**src/rtl/mem_port_arbiter_if.sv**
```systemverilog
// Bundle of the request/response signals around mem_port_arbiter.
//
// Handshake rules:
//   Request side:  x_req is held with stable fields until x_gnt is seen high in
//                  the same cycle. x_gnt is high only when m_req and m_ready are
//                  both high in that cycle.
//   Response side: x_valid is a one-cycle pulse with x_rdata, with no back-pressure.
//   Memory side:   m_req/m_* are offered until m_ready is high in the same cycle.
//                  m_rvalid/m_rdata return the single outstanding response.
//
// Modports:
//   slave  : the arbiter's view. It takes requests and the memory responses, and
//            drives grants, responses and the memory request.
//   master : the environment's view (requesters plus memory). It is the mirror
//            image of slave.
interface mem_port_arbiter_if;
  logic        i_req;
  logic [31:0] i_addr;
  logic        i_gnt;
  logic        i_valid;
  logic [31:0] i_rdata;
  logic        d_req;
  logic        d_we;
  logic [31:0] d_addr;
  logic [31:0] d_wdata;
  logic [3:0]  d_wmask;
  logic        d_gnt;
  logic        d_valid;
  logic [31:0] d_rdata;
  logic        m_req;
  logic        m_we;
  logic [31:0] m_addr;
  logic [31:0] m_wdata;
  logic [3:0]  m_wmask;
  logic        m_ready;
  logic        m_rvalid;
  logic [31:0] m_rdata;
  logic        bus_err;

  modport slave (
    input  i_req, i_addr, d_req, d_we, d_addr, d_wdata, d_wmask,
    input  m_ready, m_rvalid, m_rdata,
    output i_gnt, i_valid, i_rdata, d_gnt, d_valid, d_rdata,
    output m_req, m_we, m_addr, m_wdata, m_wmask, bus_err
  );

  modport master (
    output i_req, i_addr, d_req, d_we, d_addr, d_wdata, d_wmask,
    output m_ready, m_rvalid, m_rdata,
    input  i_gnt, i_valid, i_rdata, d_gnt, d_valid, d_rdata,
    input  m_req, m_we, m_addr, m_wdata, m_wmask, bus_err
  );
endinterface

```
**src/rtl/mem_port_arbiter.sv**
```systemverilog
// Shares a single memory port between instruction fetch (I) and load/store (D).
// Only one transaction is outstanding at a time.
//
// Arbitration:
//   - D normally wins.
//   - I is forced to win after FETCH_MAX_WAIT consecutive losses.
// Once a request is offered to memory, its owner is locked until the memory accepts it.
// A watchdog ends a WAIT state after TIMEOUT cycles:
//   - bus_err pulses.
//   - The owner receives a zero-data response.
//
// Ports:
//   clk, rst       : clock and synchronous active-high reset.
//   bus            : mem_port_arbiter_if.slave. Carries requester, memory and bus_err signals.
//   dbg_state      : current FSM state (0 IDLE, 1 ISSUE_I, 2 ISSUE_D, 3 WAIT_I, 4 WAIT_D).
//   dbg_starve_cnt : consecutive I arbitration losses.
module mem_port_arbiter #(
  parameter int unsigned FETCH_MAX_WAIT = 4,
  parameter int unsigned TIMEOUT        = 64
) (
  input  logic                clk,
  input  logic                rst,
  mem_port_arbiter_if.slave   bus,
  output logic [2:0]          dbg_state,
  output logic [3:0]          dbg_starve_cnt
);

  typedef enum logic [2:0] {
    IDLE    = 3'd0,
    ISSUE_I = 3'd1,
    ISSUE_D = 3'd2,
    WAIT_I  = 3'd3,
    WAIT_D  = 3'd4
  } state_t;

  localparam int unsigned      WD_W       = (TIMEOUT > 2) ? $clog2(TIMEOUT) : 1;
  localparam bit               WD_EN      = (TIMEOUT > 0);
  localparam logic [WD_W-1:0]  WD_LAST    = WD_W'((TIMEOUT > 0) ? TIMEOUT - 1 : 0);
  localparam logic [3:0]       STARVE_MAX = 4'(FETCH_MAX_WAIT);

  state_t          state, state_nxt;
  logic [3:0]      starve_cnt;
  logic [WD_W-1:0] wd_cnt;
  logic            d_win, i_win, in_wait, wd_fire;

  // IDLE arbitration. The starvation override only matters while I is actually waiting.
  always_comb begin
    d_win   = bus.d_req && !(bus.i_req && (starve_cnt == STARVE_MAX));
    i_win   = bus.i_req && !d_win;
    in_wait = (state == WAIT_I) || (state == WAIT_D);
    // A real response arriving in the last watchdog cycle takes precedence.
    wd_fire = WD_EN && in_wait && (wd_cnt == WD_LAST) && !bus.m_rvalid;
  end

  // State register
  always_ff @(posedge clk) begin
    if (rst) state <= IDLE;
    else     state <= state_nxt;
  end

  // Next-state logic
  always_comb begin
    state_nxt = state;
    case (state)
      IDLE: begin
        if (d_win)      state_nxt = bus.m_ready ? WAIT_D : ISSUE_D;
        else if (i_win) state_nxt = bus.m_ready ? WAIT_I : ISSUE_I;
      end
      ISSUE_I: if (bus.m_ready) state_nxt = WAIT_I;
      ISSUE_D: if (bus.m_ready) state_nxt = WAIT_D;
      WAIT_I, WAIT_D: if (bus.m_rvalid || wd_fire) state_nxt = IDLE;
      default: state_nxt = IDLE;
    endcase
  end

  // Output logic.
  // Everything stays quiet during reset so that an in-flight response is dropped.
  always_comb begin
    bus.i_gnt   = 1'b0;
    bus.i_valid = 1'b0;
    bus.i_rdata = 32'h0;
    bus.d_gnt   = 1'b0;
    bus.d_valid = 1'b0;
    bus.d_rdata = 32'h0;
    bus.m_req   = 1'b0;
    bus.m_we    = 1'b0;
    bus.m_addr  = 32'h0;
    bus.m_wdata = 32'h0;
    bus.m_wmask = 4'h0;
    bus.bus_err = 1'b0;
    if (!rst) begin
      case (state)
        IDLE, ISSUE_I, ISSUE_D: begin
          if ((state == ISSUE_D) || ((state == IDLE) && d_win)) begin
            bus.m_req   = 1'b1;
            bus.m_we    = bus.d_we;
            bus.m_addr  = bus.d_addr;
            bus.m_wdata = bus.d_wdata;
            bus.m_wmask = bus.d_wmask;
            bus.d_gnt   = bus.m_ready;
          end else if ((state == ISSUE_I) || i_win) begin
            bus.m_req   = 1'b1;
            bus.m_addr  = bus.i_addr;
            bus.i_gnt   = bus.m_ready;
          end
        end
        WAIT_I: begin
          bus.i_valid = bus.m_rvalid || wd_fire;
          bus.i_rdata = bus.m_rvalid ? bus.m_rdata : 32'h0;
          bus.bus_err = wd_fire;
        end
        WAIT_D: begin
          bus.d_valid = bus.m_rvalid || wd_fire;
          bus.d_rdata = bus.m_rvalid ? bus.m_rdata : 32'h0;
          bus.bus_err = wd_fire;
        end
        default: ;
      endcase
    end
  end

  // Starvation counter. It only advances on IDLE losses while I is waiting.
  always_ff @(posedge clk) begin
    if (rst || bus.i_gnt)
      starve_cnt <= 4'h0;
    else if ((state == IDLE) && bus.i_req && d_win && (starve_cnt < STARVE_MAX))
      starve_cnt <= starve_cnt + 4'h1;
  end

  // Watchdog. It counts cycles spent in the current WAIT state.
  always_ff @(posedge clk) begin
    if (rst || !in_wait || (state_nxt != state)) wd_cnt <= '0;
    else                                          wd_cnt <= wd_cnt + 1'b1;
  end

  assign dbg_state      = state;
  assign dbg_starve_cnt = starve_cnt;

endmodule
```
**src/flat_wrapper.sv**
```systemverilog
// flat-port wrapper written by rule: the top's interface ports become plain ports
module mem_port_arbiter_flat 
#(
  parameter int unsigned FETCH_MAX_WAIT = 4,
  parameter int unsigned TIMEOUT        = 64
)
  (clk, rst, dbg_state, dbg_starve_cnt, bus_i_req, bus_i_addr, bus_d_req, bus_d_we, bus_d_addr, bus_d_wdata, bus_d_wmask, bus_m_ready, bus_m_rvalid, bus_m_rdata, bus_i_gnt, bus_i_valid, bus_i_rdata, bus_d_gnt, bus_d_valid, bus_d_rdata, bus_m_req, bus_m_we, bus_m_addr, bus_m_wdata, bus_m_wmask, bus_bus_err);
  mem_port_arbiter_if bus_i ();
  input  logic clk;
  input  logic rst;
  output logic [2:0] dbg_state;
  output logic [3:0] dbg_starve_cnt;
  input wire logic [$bits(bus_i.i_req)-1:0] bus_i_req;
  input wire logic [$bits(bus_i.i_addr)-1:0] bus_i_addr;
  input wire logic [$bits(bus_i.d_req)-1:0] bus_d_req;
  input wire logic [$bits(bus_i.d_we)-1:0] bus_d_we;
  input wire logic [$bits(bus_i.d_addr)-1:0] bus_d_addr;
  input wire logic [$bits(bus_i.d_wdata)-1:0] bus_d_wdata;
  input wire logic [$bits(bus_i.d_wmask)-1:0] bus_d_wmask;
  input wire logic [$bits(bus_i.m_ready)-1:0] bus_m_ready;
  input wire logic [$bits(bus_i.m_rvalid)-1:0] bus_m_rvalid;
  input wire logic [$bits(bus_i.m_rdata)-1:0] bus_m_rdata;
  output wire logic [$bits(bus_i.i_gnt)-1:0] bus_i_gnt;
  output wire logic [$bits(bus_i.i_valid)-1:0] bus_i_valid;
  output wire logic [$bits(bus_i.i_rdata)-1:0] bus_i_rdata;
  output wire logic [$bits(bus_i.d_gnt)-1:0] bus_d_gnt;
  output wire logic [$bits(bus_i.d_valid)-1:0] bus_d_valid;
  output wire logic [$bits(bus_i.d_rdata)-1:0] bus_d_rdata;
  output wire logic [$bits(bus_i.m_req)-1:0] bus_m_req;
  output wire logic [$bits(bus_i.m_we)-1:0] bus_m_we;
  output wire logic [$bits(bus_i.m_addr)-1:0] bus_m_addr;
  output wire logic [$bits(bus_i.m_wdata)-1:0] bus_m_wdata;
  output wire logic [$bits(bus_i.m_wmask)-1:0] bus_m_wmask;
  output wire logic [$bits(bus_i.bus_err)-1:0] bus_bus_err;
  assign bus_i.i_req = bus_i_req;
  assign bus_i.i_addr = bus_i_addr;
  assign bus_i.d_req = bus_d_req;
  assign bus_i.d_we = bus_d_we;
  assign bus_i.d_addr = bus_d_addr;
  assign bus_i.d_wdata = bus_d_wdata;
  assign bus_i.d_wmask = bus_d_wmask;
  assign bus_i.m_ready = bus_m_ready;
  assign bus_i.m_rvalid = bus_m_rvalid;
  assign bus_i.m_rdata = bus_m_rdata;
  assign bus_i_gnt = bus_i.i_gnt;
  assign bus_i_valid = bus_i.i_valid;
  assign bus_i_rdata = bus_i.i_rdata;
  assign bus_d_gnt = bus_i.d_gnt;
  assign bus_d_valid = bus_i.d_valid;
  assign bus_d_rdata = bus_i.d_rdata;
  assign bus_m_req = bus_i.m_req;
  assign bus_m_we = bus_i.m_we;
  assign bus_m_addr = bus_i.m_addr;
  assign bus_m_wdata = bus_i.m_wdata;
  assign bus_m_wmask = bus_i.m_wmask;
  assign bus_bus_err = bus_i.bus_err;
  mem_port_arbiter #(.FETCH_MAX_WAIT(FETCH_MAX_WAIT), .TIMEOUT(TIMEOUT)) u_core (.clk(clk), .rst(rst), .bus(bus_i), .dbg_state(dbg_state), .dbg_starve_cnt(dbg_starve_cnt));
endmodule
```
**config.mk**
```make
export PLATFORM = ihp-sg13g2
export DESIGN_NAME = mem_port_arbiter_flat
export DESIGN_NICKNAME = d
export VERILOG_FILES = /design/src/rtl/mem_port_arbiter_if.sv /design/src/rtl/mem_port_arbiter.sv /design/src/flat_wrapper.sv
export SDC_FILE = /design/constraint.sdc
export NUM_CORES = 1
export LEC_CHECK = 0
export BUFFER_PORTS_ARGS = -buffer_cell sg13g2_buf_2
export CAP_MARGIN = 20
export CELL_PAD_IN_SITES_DETAIL_PLACEMENT = 0
export CELL_PAD_IN_SITES_GLOBAL_PLACEMENT = 1
export CORE_ASPECT_RATIO = 0.75
export CORE_MARGIN = 24
export CORE_UTILIZATION = 21
export DETAILED_ROUTE_END_ITERATION = 16
export PLACE_DENSITY_LB_ADDON = 0.1
export REMOVE_ABC_BUFFERS = 1
export SYNTH_ARGS = -nofsm -noshare
export SYNTH_HDL_FRONTEND = slang
export SYNTH_SLANG_ARGS = --single-unit
export TNS_END_PERCENT = 5
```
**constraint.sdc**
```tcl
create_clock -name clk -period 1.5 [get_ports clk]
set_clock_uncertainty 0.15 [all_clocks]
set_input_delay 0.15 -clock clk [delete_from_list [all_inputs] [get_ports clk]]
set_output_delay 0.15 -clock clk [all_outputs]
set_load 0.01 [all_outputs]
```
Word level (Yosys, flattened, before mapping). Index checks and enable logic that the tools add are counted.

Memories kept: 0. Bits of input ports: 139. Output and inout port bits: 146. Bits in latches: 0. Logic and storage cells: 79. Bits in read-only memories: 0. Memory bits (writable): 0. Register bits after elaboration: 13.

Div/mod/pow operators: 0. Multipliers: 0. Reduce and logical (&&, ||, !) cells: 23. Equal/unequal tests: 7. Multiplexer cells: 43. Bitwise gates (word level): 0. Add/subtract/negate cells: 2. Magnitude comparators: 1. Shift-type cells: 0.

Operators with widths (count): 32-bit two-way mux (12); 1-bit two-way mux (20); 3-bit two-way mux (6); 4-bit two-way mux (3); 3-bit one-hot mux with 4 select lines (1); 1-bit logical AND (9); 1-bit logical OR (7); 6-bit by 1-bit adder with 6-bit output, second input constant (1); 3-bit by 2-bit == test with 1-bit output, second input constant (2); 6-bit == test, second input constant (1); 4-bit by 1-bit adder with 4-bit output, second input constant (1); 4-bit by 3-bit == test with 1-bit output, second input constant (1); 1-bit zero test (4); 4-bit by 3-bit less-than comparator with 1-bit output, second input constant (1); 3-bit by 1-bit == test with 1-bit output, second input constant (1); 3-bit == test, second input constant (1); 3-bit zero test (1); 3-bit != test (1); 3-bit OR reduction (1); 2-bit two-way mux (1); 2-bit OR reduction (1).

Depth between registers and ports, before layout. Gate-level depths: netlist (run 1).

Depth after elaboration: 12. Mapped depth: 7. Mapped depth without buffers: 4.

Worst setup path after synthesis (run 1). OpenSTA, ideal clock, no wires.

Path kind: reg-to-output. From: register u_core.starve_cnt[3], in the netlist u_core.dbg_starve_cnt[3]. To: output port bus_m_wdata[10]. Path buffers: 3. Cell stages (with the launch flop): 8. Setup slack: 0.213 ns. Arrival time: 0.987 ns. Data required time: 1.200 ns. Cells stage by stage: dfrbpq_1 > nand2b_1 > or4_1 > buf_1 > and2_1 > buf_2 > buf_2 > and2_1.

Longest elaborated chain between the ends: 9.

RTL lines: start: declaration (line mem_port_arbiter.sv:42) `logic [3:0] starve_cnt;`; start signal: assignment (line mem_port_arbiter.sv:127) `starve_cnt <= starve_cnt + 4'h1;`; 4-bit by 3-bit == test with 1-bit output (line mem_port_arbiter.sv:48) `d_win = bus.d_req && !(bus.i_req && (starve_cnt == STARVE_MAX));`; 1-bit logical AND (line mem_port_arbiter.sv:48); 1-bit zero test (line mem_port_arbiter.sv:48); 1-bit logical AND (line mem_port_arbiter.sv:48); 1-bit logical AND (line mem_port_arbiter.sv:94) `if ((state == ISSUE_D) || ((state == IDLE) && d_win)) begin`; 1-bit logical OR (line mem_port_arbiter.sv:94); 32-bit two-way mux (line mem_port_arbiter.sv:94); 32-bit two-way mux (line mem_port_arbiter.sv:92) `case (state)`; 32-bit two-way mux (line mem_port_arbiter.sv:91) `if (!rst) begin`; end: declaration (line flat_wrapper.sv:32) `output wire logic [$bits(bus_i.m_wdata)-1:0] bus_m_wdata;`.

No other way between the ends.

Worst setup path in the final report (run 1).
From: register u_core.starve_cnt[3], in the netlist u_core.dbg_starve_cnt[3]. To: output port bus_m_addr[5].

Longest elaborated chain between the ends: 11. Elaborated cells between the ends (all ways): 13. Classes of those cells: 1 x eq/ne; 4 x mux; 8 x reduce/logical.

RTL lines: 4-bit by 3-bit == test with 1-bit output (*) (line mem_port_arbiter.sv:48); 1-bit logical AND (*) (line mem_port_arbiter.sv:48); 1-bit zero test (*) (line mem_port_arbiter.sv:48); 1-bit logical AND (*) (line mem_port_arbiter.sv:48); 1-bit zero test (line mem_port_arbiter.sv:49) `i_win = bus.i_req && !d_win;`; 1-bit logical AND (line mem_port_arbiter.sv:49); 1-bit logical OR (line mem_port_arbiter.sv:101) `end else if ((state == ISSUE_I) || i_win) begin`; 32-bit two-way mux (line mem_port_arbiter.sv:101); 32-bit two-way mux (*) (line mem_port_arbiter.sv:94); 32-bit two-way mux (*) (line mem_port_arbiter.sv:92); 32-bit two-way mux (*) (line mem_port_arbiter.sv:91); end: declaration (line flat_wrapper.sv:31) `output wire logic [$bits(bus_i.m_addr)-1:0] bus_m_addr;`.

Mark *: on every way between the ends. The rest lies on a longest branch, timed or not.

==> results of run 1 <==
-- placed cells by master, fill, tap and decap left out, types with 4 or more instances in the layout --
cell type,netlist,routed
inv_1,35,36
o21ai_1,35,35
buf_2,7,297
nand2b_1,6,5
nor4_1,5,4
nor2_1,77,76
tiehi,1,13
dfrbpq_1,13,10
and2_1,43,42
buf_4,0,10
buf_8,0,7
nand3_1,33,33
nand2_1,38,38
xor2_1,5,5
buf_1,21,35
nor2b_1,4,4
-- metrics by stage --
| step | utilization [%] | area, µm² | std cells | TNS, ns | setup slack [ns] |
|---|---|---|---|---|---|
| 6_report | 42.29 | 6510 | 677 | 0 | 0.02911 |
| 5_1_grt | 42.29 | 6510 | 677 | -0.4028 | -0.03572 |
| 4_1_cts | 41.03 | 6316 | 667 | -0.001337 | -0.0009412 |
| 3_5_place_dp | 40.16 | 6182 | 657 | 0 | 0.04599 |
| 3_3_place_gp | 40.16 | 6182 | 657 | 0 | 0.08633 |
| 2_1_floorplan | - | 3219 | 327 | -30.71 | -0.5172 |
-- per-layer routing --
metal	share of wire [%]	up-vias	track usage, %
Metal5	0	-	0
Metal4	3.2	0	0.1193
Metal3	36	64	10.03
Metal2	61	1396	21.32
Metal1	-	1736	-
-- logic make-up (layout without fill, tap and decap cells) --
kind of cell    count (synthesis)  after routing  synth area share [%]
compound gates                 41             41                 11.44
xor+xnor                        7              7                 3.035
buf+inv                        63            385                 12.14
flops                          13             13                 19.02
other cells                     1             13                0.2168
simple gates                  218            218                 54.15
-- power groups by stage --
stage          logic (mW)  clock network, mW  registers [mW]
2_1_floorplan       0.213                  0           0.499
3_3_place_gp        0.558                  0           0.496
3_5_place_dp        0.559                  0           0.496
4_1_cts             0.568              0.246           0.492
5_1_grt             0.654              0.260           0.494
6_report            0.592              0.239           0.493
-- final cells by class --
type                    count  area [µm²]  share of cell area (%)
inverters                  35       190.5                   2.926
tie cells                  13       94.35                   1.449
clock inverters             1       5.443                 0.08361
clock buffers               3       70.76                   1.087
repair buffers            346        3188                   48.97
multi-input cells         266        2319                   35.62
flip-flops and latches     13       642.3                   9.866
-- worst max path at each step --
stage | end | startpoint
after floorplan | bus_m_wdata[0] | u_core.dbg_state[1]$_SDFF_PP0_
after global placement | bus_m_addr[2] | bus_i_req
after detailed placement | bus_m_addr[7] | bus_i_req
after CTS | bus_m_wdata[2] | u_core.dbg_starve_cnt[3]$_SDFFE_PP0P_
after global routing | bus_m_addr[23] | u_core.dbg_starve_cnt[3]$_SDFFE_PP0P_
final | bus_m_addr[5] | u_core.dbg_starve_cnt[3]$_SDFFE_PP0P_
-- registers in the layout (all words and copies together) (netlist names) --
register               count
u_core.dbg_starve_cnt      4
u_core.wd_cnt              6
u_core.dbg_state           3
-- critical path, stage by stage (launching register included) --
cell and delay (ns):
dfrbpq_2 0.19, nand2b_2 0.13, nor4_2 0.16, o21ai_1 0.13, buf_4 0.12, buf_2 0.11
o21ai_1 0.09, buf_2 0.11
-- repair_timing --
item                                    CTS  global route
resized for setup                         3            30
setup buffers                             6            10
pin swaps                                 3             8
endpoints found under the setup margin   63           106
==> impl_metrics.env, run 1 <==
export IMPL_status="finished clean"
export IMPL_drtAntennaViolNets=0
export IMPL_fmax_mhz=679.9
export IMPL_synth_top_cells_by_count="nor2_1 (77), and2_1 (43), nand2_1 (38)"
export IMPL_pwr_density_cell_mw_per_mm2=203.4
export IMPL_dr_pass1_iters=4
export IMPL_antenna_found_initial=0
export IMPL_hold_violations=0
export IMPL_rrSetupSlack_ns=0.23
export IMPL_endpoint_kind="primary output"
export IMPL_root_buffer="buf_8"
export IMPL_p_sw_mw=0.3778
export IMPL_netlist_cell_type_count=26
export IMPL_num_nets_final=817
export IMPL_yosys_warnings=1
export IMPL_tap_cells=0
export IMPL_rr_worst_depth=6
export IMPL_synth_cells=343
export IMPL_crit_type="reg -> out"
export IMPL_cp_max_fo=7
export IMPL_track_usage_pct=7.523
export IMPL_vias=3196
export IMPL_drv_slew=0
export IMPL_wl_per_cell_um=27.79
export IMPL_drv_fanout=0
export IMPL_place_hpwl_mm=17.06
export IMPL_drive_gt1_share_pct=47.56
export IMPL_grt_pass1_wl_mm=25.02
export IMPL_cts_hold_buffers=0
export IMPL_synth_main_ff_cell="dfrbpq_1"
export IMPL_clock_sinks=13
export IMPL_fillCellCount=1070
export IMPL_hold_start="bus_m_ready"
export IMPL_synth_area_leaders="dfrbpq_1 (19%), nor2_1 (17%), and2_1 (12%)"
export IMPL_worstHoldEndpoint="u_core.dbg_state[1]$_SDFF_PP0_"
export IMPL_wl_metal3_mm=6.736
export IMPL_startpoint_type="flip-flop"
export IMPL_num_io_pins=285
export IMPL_critPathRequiredTime_ns=1.20
export IMPL_gp_congestion=0.5804
export IMPL_period_share_pct=98.06
export IMPL_cts_buffers=3
export IMPL_setup_viol=0
export IMPL_synth_top_area_share_pct=19.02
export IMPL_die_area_mm2=0.03049
export IMPL_rows=28
export IMPL_period_needed_ns=1.471
export IMPL_syn_cell_area_mm2=0.003348
export IMPL_synth_most_common_cell="nor2_1"
export IMPL_gr_total_overflow=0
export IMPL_slew_headroom_pct=88.82
export IMPL_grt_max_degree=9
export IMPL_metal4_length_um=599
export IMPL_worstSkewPairLatency_ns=0.13
export IMPL_n_antenna_cell=0
export IMPL_drt_wl_total_mm=18.81
export IMPL_arrival_ns=1.17
export IMPL_p_comb_share_pct=44.7
export IMPL_power_share_clock_pct=18.0
export IMPL_p_leak_nw=583.1
export IMPL_die_x_um=193.8
export IMPL_holdWs_ns=0.1248
export IMPL_p_int_mw=0.9457
export IMPL_maxCapViolCount=0
export IMPL_vdd_ir_drop_max_mv=4.561
export IMPL_rr_startpoint="u_core.dbg_state[1]$_SDFF_PP0_"
export IMPL_start_util_pct=21.75
export IMPL_metal2Wirelength_mm=11.47
export IMPL_worstHoldPathCells=3
export IMPL_cts_tree="done"
export IMPL_syn_to_final_growth_pct=94.47
export IMPL_ys_ff_latch=13
export IMPL_yosysTopAreaCell="dfrbpq_1"
export IMPL_switching_share_pct=28.53
export IMPL_drt_iter0_markers=139
export IMPL_path_clk_slew_ns=0.03
export IMPL_grt_pass1_vias=3107
export IMPL_worst_slew_pin_slew_ns=0.2803
export IMPL_rsz0062_at_grt="true"
export IMPL_portBuffers=284
export IMPL_ys_seq_area_share_pct=19.02
export IMPL_hold_path_class="in -> reg"
export IMPL_synth_avg_cell_area_um2=9.760
export IMPL_route_detailed_drc=0
export IMPL_viasPerCell=4.721
export IMPL_p_total_mw=1.324
export IMPL_r2r_end="u_core.dbg_starve_cnt[1]$_SDFFE_PP0P_"
export IMPL_clock_path_buffers=2
export IMPL_cts_max_level=1
export IMPL_die_y_um=157.3
export IMPL_core_area_mm2=0.01539
export IMPL_seqPwrFrac_pct=37.3
No activity file was read; power rests on OpenSTA's default activity.
==> run 2: changes to the inputs <==
- ABC_AREA: unset -> 1
- MAX_ROUTING_LAYER: unset -> Metal4
==> impl_metrics.env, run 2 <==
export IMPL_status="finished, violations left"
export IMPL_violations="setup timing"
export IMPL_drt_wl_total_mm=18.80
export IMPL_synth_top_cells_by_count="inv_1 (80), nor3_1 (68), nand2_1 (46)"
export IMPL_die_area_mm2=0.03162
export IMPL_synth_comb_area_leader="simple AND/OR/NAND/NOR gates"
export IMPL_worstHoldEndpoint="u_core.dbg_state[0]$_SDFF_PP0_"
export IMPL_ys_ff_latch=13
export IMPL_cp_max_fo=7
export IMPL_drive_gt1_share_pct=48.47
export IMPL_startpoint_type="flip-flop"
export IMPL_most_common_layout_cells="buf_2 (302), inv_1 (80), nor3_1 (67), nand2_1 (45), buf_1 (43)"
export IMPL_vias=3312
export IMPL_layout_cells_most_common="buf_2"
export IMPL_rows=29
export IMPL_synth_top_area_share_pct=18.09
export IMPL_worst_slew_pin_slew_ns=0.2213
export IMPL_period_share_pct=103.2
export IMPL_p_sw_mw=0.4567
export IMPL_rr_worst_depth=12
export IMPL_die_x_um=197.5
export IMPL_cts_max_level=1
export IMPL_netlist_cell_type_count=25
export IMPL_cts_tree="done"
export IMPL_synth_area_leaders="dfrbpq_1 (18%), nor3_1 (18%), inv_1 (12%)"
export IMPL_antenna_found_initial=0
export IMPL_critPathRequiredTime_ns=1.20
export IMPL_yosys_area_share_simple_pct=49.69
export IMPL_gp_congestion=0.7873
export IMPL_drtAntennaViolNets=0
export IMPL_cts_buffers=3
export IMPL_crit_type="reg -> out"
export IMPL_n_antenna_cell=0
export IMPL_route_detailed_drc=0
export IMPL_synth_most_common_cell="inv_1"
export IMPL_drt_iter0_markers=159
export IMPL_largest_register_ffs=6
export IMPL_switching_share_pct=31.02
export IMPL_drv_slew=0
export IMPL_clock_sinks=13
export IMPL_tap_cells=0
export IMPL_yosys_warnings=1
export IMPL_period_needed_ns=1.549
export IMPL_hold_path_class="in -> reg"
export IMPL_endpoint_kind="primary output"
export IMPL_rsz0062_at_grt="true"
export IMPL_synth_avg_cell_area_um2=9.591
export IMPL_path_clk_slew_ns=0.03
export IMPL_p_comb_share_pct=50.8
export IMPL_pwr_density_cell_mw_per_mm2=214.2
export IMPL_placed_cell_area_mm2=0.006352
export IMPL_clock_path_buffers=2
export IMPL_maxCapViolCount=0
export IMPL_num_nets_final=858
export IMPL_setup_viol=34
export IMPL_arrival_ns=1.25
export IMPL_final_area_mm2=0.006873
export IMPL_rrSetupSlack_ns=-0.01
export IMPL_worstHoldPathCells=2
export IMPL_core_area_mm2=0.01636
export IMPL_syn_to_final_growth_pct=95.26
export IMPL_vdd_ir_drop_max_mv=3.589
export IMPL_synth_mux_area_share_pct=0
export IMPL_tns_ns=-0.9046
export IMPL_syn_cell_area_mm2=0.003520
export IMPL_drv_fanout=0
export IMPL_fmax_mhz=645.7
export IMPL_root_buffer="buf_8"
export IMPL_grt_max_degree=9
export IMPL_p_int_mw=1.015
export IMPL_viasPerCell=4.613
export IMPL_portBuffers=284
export IMPL_synth_xor_area_share_pct=2.062
export IMPL_track_usage_pct=10.41
export IMPL_synth_cells=367
export IMPL_wl_per_cell_um=26.18
export IMPL_grt_pass1_wl_mm=26.37
export IMPL_regMostFlops="u_core.wd_cnt"
export IMPL_gr_total_overflow=0
export IMPL_seqPwrFrac_pct=33.8
export IMPL_hold_violations=0
export IMPL_num_io_pins=285
export IMPL_dr_pass1_iters=4
export IMPL_synth_main_ff_cell="dfrbpq_1"
export IMPL_start_util_pct=21.51
export IMPL_ys_seq_area_share_pct=18.09
export IMPL_slew_headroom_pct=91.17
export IMPL_hold_start="rst"
export IMPL_synth_compound_area_share_pct=11.39
export IMPL_die_y_um=160.1
export IMPL_fin_ws_ns=-0.04872
export IMPL_place_hpwl_mm=17.03
export IMPL_rr_startpoint="u_core.dbg_starve_cnt[0]$_SDFFE_PP0P_"
export IMPL_grt_pass1_vias=3460
export IMPL_power_share_clock_pct=15.4
export IMPL_yosysTopAreaCell="dfrbpq_1"
export IMPL_p_leak_nw=628.3
export IMPL_worstSkewPairLatency_ns=0.13
export IMPL_r2r_end="u_core.dbg_starve_cnt[2]$_SDFFE_PP0P_"
==> run 2: changes by cell type in the layout (fill, tap and decap cells not counted), sizes merged, moves of 13 or more <==
cell,change
and2,-42
buf,+13
inv,+46
nand3,-21
nor2,-57
nor2b,+43
nor3,+66
==> run 2: cell families after synthesis <==
kind of cell              count (synthesis)
buffers and inverters                   105
AOI/OAI and AO/OA                        43
and+or+nand+nor                         200
xor gates and xnor gates                  5
DFF                                      13
other                                     1
==> run 2: metrics by stage <==
step           std cells  power (mW)  hold WS [ns]  utilization (%)  setup slack (ns)
6_report             718       1.473       0.03373            42.00          -0.04872
5_1_grt              718       1.567       0.05448            42.00           -0.1410
4_1_cts              717       1.450       0.03519            41.19          -0.03884
3_5_place_dp         687       1.158        0.1524            38.82          -0.07992
3_3_place_gp         686       1.155        0.1416            38.77           0.05227
2_1_floorplan        355      0.7764       0.05272                -           -0.2955
==> run 2: routing by layer <==
metal | vias to the layer above | routed length, µm | GRT usage, % | part of all wire [%]
Metal5 | - | 0 | - | 0
Metal4 | 0 | 209 | 0 | 1.1
Metal3 | 40 | 7623 | 11.38 | 41
Metal2 | 1442 | 10970 | 19.57 | 58
Metal1 | 1830 | - | - | -
==> run 2: area by class of cell <==
cell class | instances | area [µm²]
inverter | 81 | 448.2
clock buffer | 3 | 70.76
tie | 13 | 94.35
sequential | 13 | 640.5
multi-input combinational | 248 | 2255
timing repair buffer | 359 | 3358
fill | 1125 | 9491
clock inverter | 1 | 5.443
==> run 2: worst max-delay path by stage <==
stage | from | endpoint | slack (ns) | depth (start not counted)
finish | u_core.dbg_starve_cnt[0]$_SDFFE_PP0P_ | bus_m_addr[28] | -0.05 | 11
global route | u_core.dbg_starve_cnt[0]$_SDFFE_PP0P_ | u_core.dbg_state[1]$_SDFF_PP0_ | -0.14 | 16
CTS | u_core.dbg_starve_cnt[1]$_SDFFE_PP0P_ | bus_m_addr[6] | -0.04 | 9
detailed placement | bus_i_req | bus_m_wdata[16] | -0.08 | 11
global placement | bus_i_req | bus_m_addr[15] | 0.05 | 9
floorplan | u_core.dbg_state[2]$_SDFF_PP0_ | u_core.wd_cnt[0]$_SDFF_PP0_ | -0.30 | 8
==> run 2: power by group through the flow <==
stage,Sequential [mW],Clock (mW),Combinational [mW]
CTS,0.495,0.234,0.720
global placement,0.499,0,0.655
floorplan,0.505,0,0.271
global route,0.498,0.246,0.823
detailed placement,0.500,0,0.658
finish,0.498,0.227,0.748
==> run 2: repair_timing <==
action / CTS / global route
pin swaps: 4 / 6
setup endpoints to repair: 95 / 114
cloned: 0 / 0
gates resized for setup: 22 / 25
setup buffers: 26 / 5
hold buffers: 0 / 0
==> run 2: worst max-delay path: stages (launching register included) <==
cell and delay [ns]:
dfrbpq_1 0.18, nor2_2 0.07, buf_1 0.07, nand3_1 0.10, a21oi_2 0.12, nor2_2 0.06, nor2_2 0.06, nand2_2 0.07
buf_8 0.09, buf_4 0.09, o21ai_1 0.09, buf_2 0.12
==> run 3: changes to the inputs <==
- clock period: 1.5 -> 1.6 ns (I/O delays scaled with it)
==> impl_metrics.env, run 3 (synthesis results as in run 2) <==
export IMPL_status="finished clean"
export IMPL_num_nets_final=842
export IMPL_fillCellCount=1158
export IMPL_gr_total_overflow=0
export IMPL_slew_headroom_pct=89.52
export IMPL_maxCapViolCount=0
export IMPL_r2r_end="u_core.dbg_starve_cnt[3]$_SDFFE_PP0P_"
export IMPL_dr_pass1_iters=4
export IMPL_p_total_mw=1.339
export IMPL_syn_to_final_growth_pct=88.92
export IMPL_grt_pass1_vias=3334
export IMPL_viasPerCell=4.587
export IMPL_n_antenna_cell=0
export IMPL_fmax_mhz=647.2
export IMPL_start_util_pct=21.51
export IMPL_path_clk_slew_ns=0.03
export IMPL_placed_cell_area_mm2=0.006398
export IMPL_worst_slew_pin_slew_ns=0.2628
export IMPL_drt_iter0_markers=194
export IMPL_antenna_found_initial=0
export IMPL_drv_slew=0
export IMPL_metal4_length_um=167
export IMPL_regMostFlops="u_core.wd_cnt"
export IMPL_drive_gt1_share_pct=47.72
export IMPL_cts_buffers=3
export IMPL_fin_ws_ns=0.05494
export IMPL_grt_pass1_wl_mm=25.66
export IMPL_wl_per_cell_um=26.85
export IMPL_metal2Wirelength_mm=11.10
export IMPL_largest_register_ffs=6
export IMPL_critPathRequiredTime_ns=1.29
export IMPL_startpoint_type="flip-flop"
export IMPL_most_common_layout_cells="buf_2 (295), inv_1 (79), nor3_1 (65), nand2_1 (46), nor2b_1 (41)"
export IMPL_rrSetupSlack_ns=0.09
export IMPL_tap_cells=0
export IMPL_cts_tree="done"
export IMPL_hold_path_class="in -> reg"
export IMPL_clock_sinks=13
export IMPL_root_buffer="buf_8"
export IMPL_vdd_ir_drop_max_mv=2.305
export IMPL_portBuffers=284
export IMPL_drtAntennaViolNets=0
export IMPL_arrival_ns=1.24
export IMPL_grt_max_degree=9
export IMPL_p_leak_nw=631.9
export IMPL_die_x_um=197.5
export IMPL_num_io_pins=285
export IMPL_post_place_ws_ns=0.07315
export IMPL_die_y_um=160.1
export IMPL_worstHoldEndpoint="u_core.dbg_state[0]$_SDFF_PP0_"
export IMPL_drt_wl_total_mm=18.85
export IMPL_place_hpwl_mm=17.23
export IMPL_setup_viol=0
export IMPL_hold_violations=0
export IMPL_endpoint_kind="primary output"
export IMPL_cts_hold_buffers=0
export IMPL_period_share_pct=96.57
export IMPL_ff_latch_area_um2=640.5
export IMPL_worstSkewPairLatency_ns=0.13
export IMPL_gp_congestion=0.7842
export IMPL_worstHoldPathCells=2
export IMPL_route_detailed_drc=0
export IMPL_period_needed_ns=1.545
export IMPL_rr_startpoint="u_core.dbg_starve_cnt[1]$_SDFFE_PP0P_"
export IMPL_rows=29
export IMPL_die_area_mm2=0.03162
export IMPL_track_usage_pct=10.22
export IMPL_cts_max_level=1
export IMPL_core_area_mm2=0.01636
export IMPL_crit_type="reg -> out"
export IMPL_rr_worst_depth=11
export IMPL_cp_max_fo=8
export IMPL_hold_start="rst"
export IMPL_drv_fanout=0
export IMPL_clock_path_buffers=2
export IMPL_vias=3220
export IMPL_pwr_density_cell_mw_per_mm2=201.3
export IMPL_wl_metal3_mm=7.582
export IMPL_rsz0062_at_grt="true"
export IMPL_final_area_mm2=0.006650
export IMPL_multi_input_area_mm2=0.002244
export IMPL_layout_cells_most_common="buf_2"
run 3: changes by cell type in the layout (fill, tap and decap cells not counted), moves of 3 or more:
cell     change
buf_1        -7
nor2b_2      -4
buf_2        -7
buf_8        -4
nor2b_1      +4
buf_4        +3
run 3: power by group:
part	switching (mW)	internal [mW]	total, mW
registers	0.00861	0.458	0.466
clock network	0.0799	0.140	0.221
logic	0.336	0.316	0.652
total	0.424	0.914	1.34
run 3: area by class of cell:
type                       count  area share [%]
sequential                    13           9.632
clock inverter                 1         0.08186
multi-input combinational    248           33.75
inverter                      81           6.712
timing repair buffer         343           47.34
clock buffer                   3           1.064
tie                           13           1.419
run 3: timing repair:
item                       CTS  global route
resized for setup            8            21
setup buffers                3             4
setup endpoints to repair   46            97
cloned                       0             0
pin swaps                    1             4
run 3: how the worst max path moves through the flow:
stage | startpoint | to
floorplan | u_core.dbg_state[2]$_SDFF_PP0_ | u_core.wd_cnt[0]$_SDFF_PP0_
global placement | u_core.dbg_starve_cnt[1]$_SDFFE_PP0P_ | bus_m_addr[25]
detailed placement | u_core.dbg_starve_cnt[1]$_SDFFE_PP0P_ | bus_m_addr[27]
CTS | u_core.dbg_starve_cnt[1]$_SDFFE_PP0P_ | bus_m_addr[27]
global route | u_core.dbg_starve_cnt[1]$_SDFFE_PP0P_ | bus_m_addr[20]
finish | u_core.dbg_starve_cnt[1]$_SDFFE_PP0P_ | bus_m_addr[29]
run 3: worst max-delay path, stage by stage, from the launching register on:
cell,delay (ns)
dfrbpq_2,0.20
nor2_2,0.07
nand4_1,0.12
nand2_1,0.09
nor2_2,0.06
nor2_2,0.09
nand2_2,0.08
buf_8,0.09
buf_1,0.10
o21ai_1,0.09
buf_2,0.12
run 3: per-layer routing:
metal	part of all wire, %	vias to the layer above	GRT usage [%]
Metal5	0	-	-
Metal4	0.89	0	0
Metal3	40	24	11.21
Metal2	59	1398	19.17
Metal1	-	1798	-
run 3: per-stage QoR:
step / hold slack [ns] / utilization (%) / TNS [ns] / std cells
2_1_floorplan: 0.06272 / - / -12.44 / 355
3_3_place_gp: 0.1589 / 39.05 / 0 / 690
3_5_place_dp: 0.1659 / 39.10 / 0 / 691
4_1_cts: 0.03932 / 39.83 / -0.1306 / 698
5_1_grt: 0.05210 / 40.64 / -1.438 / 702
6_report: 0.04140 / 40.64 / 0 / 702
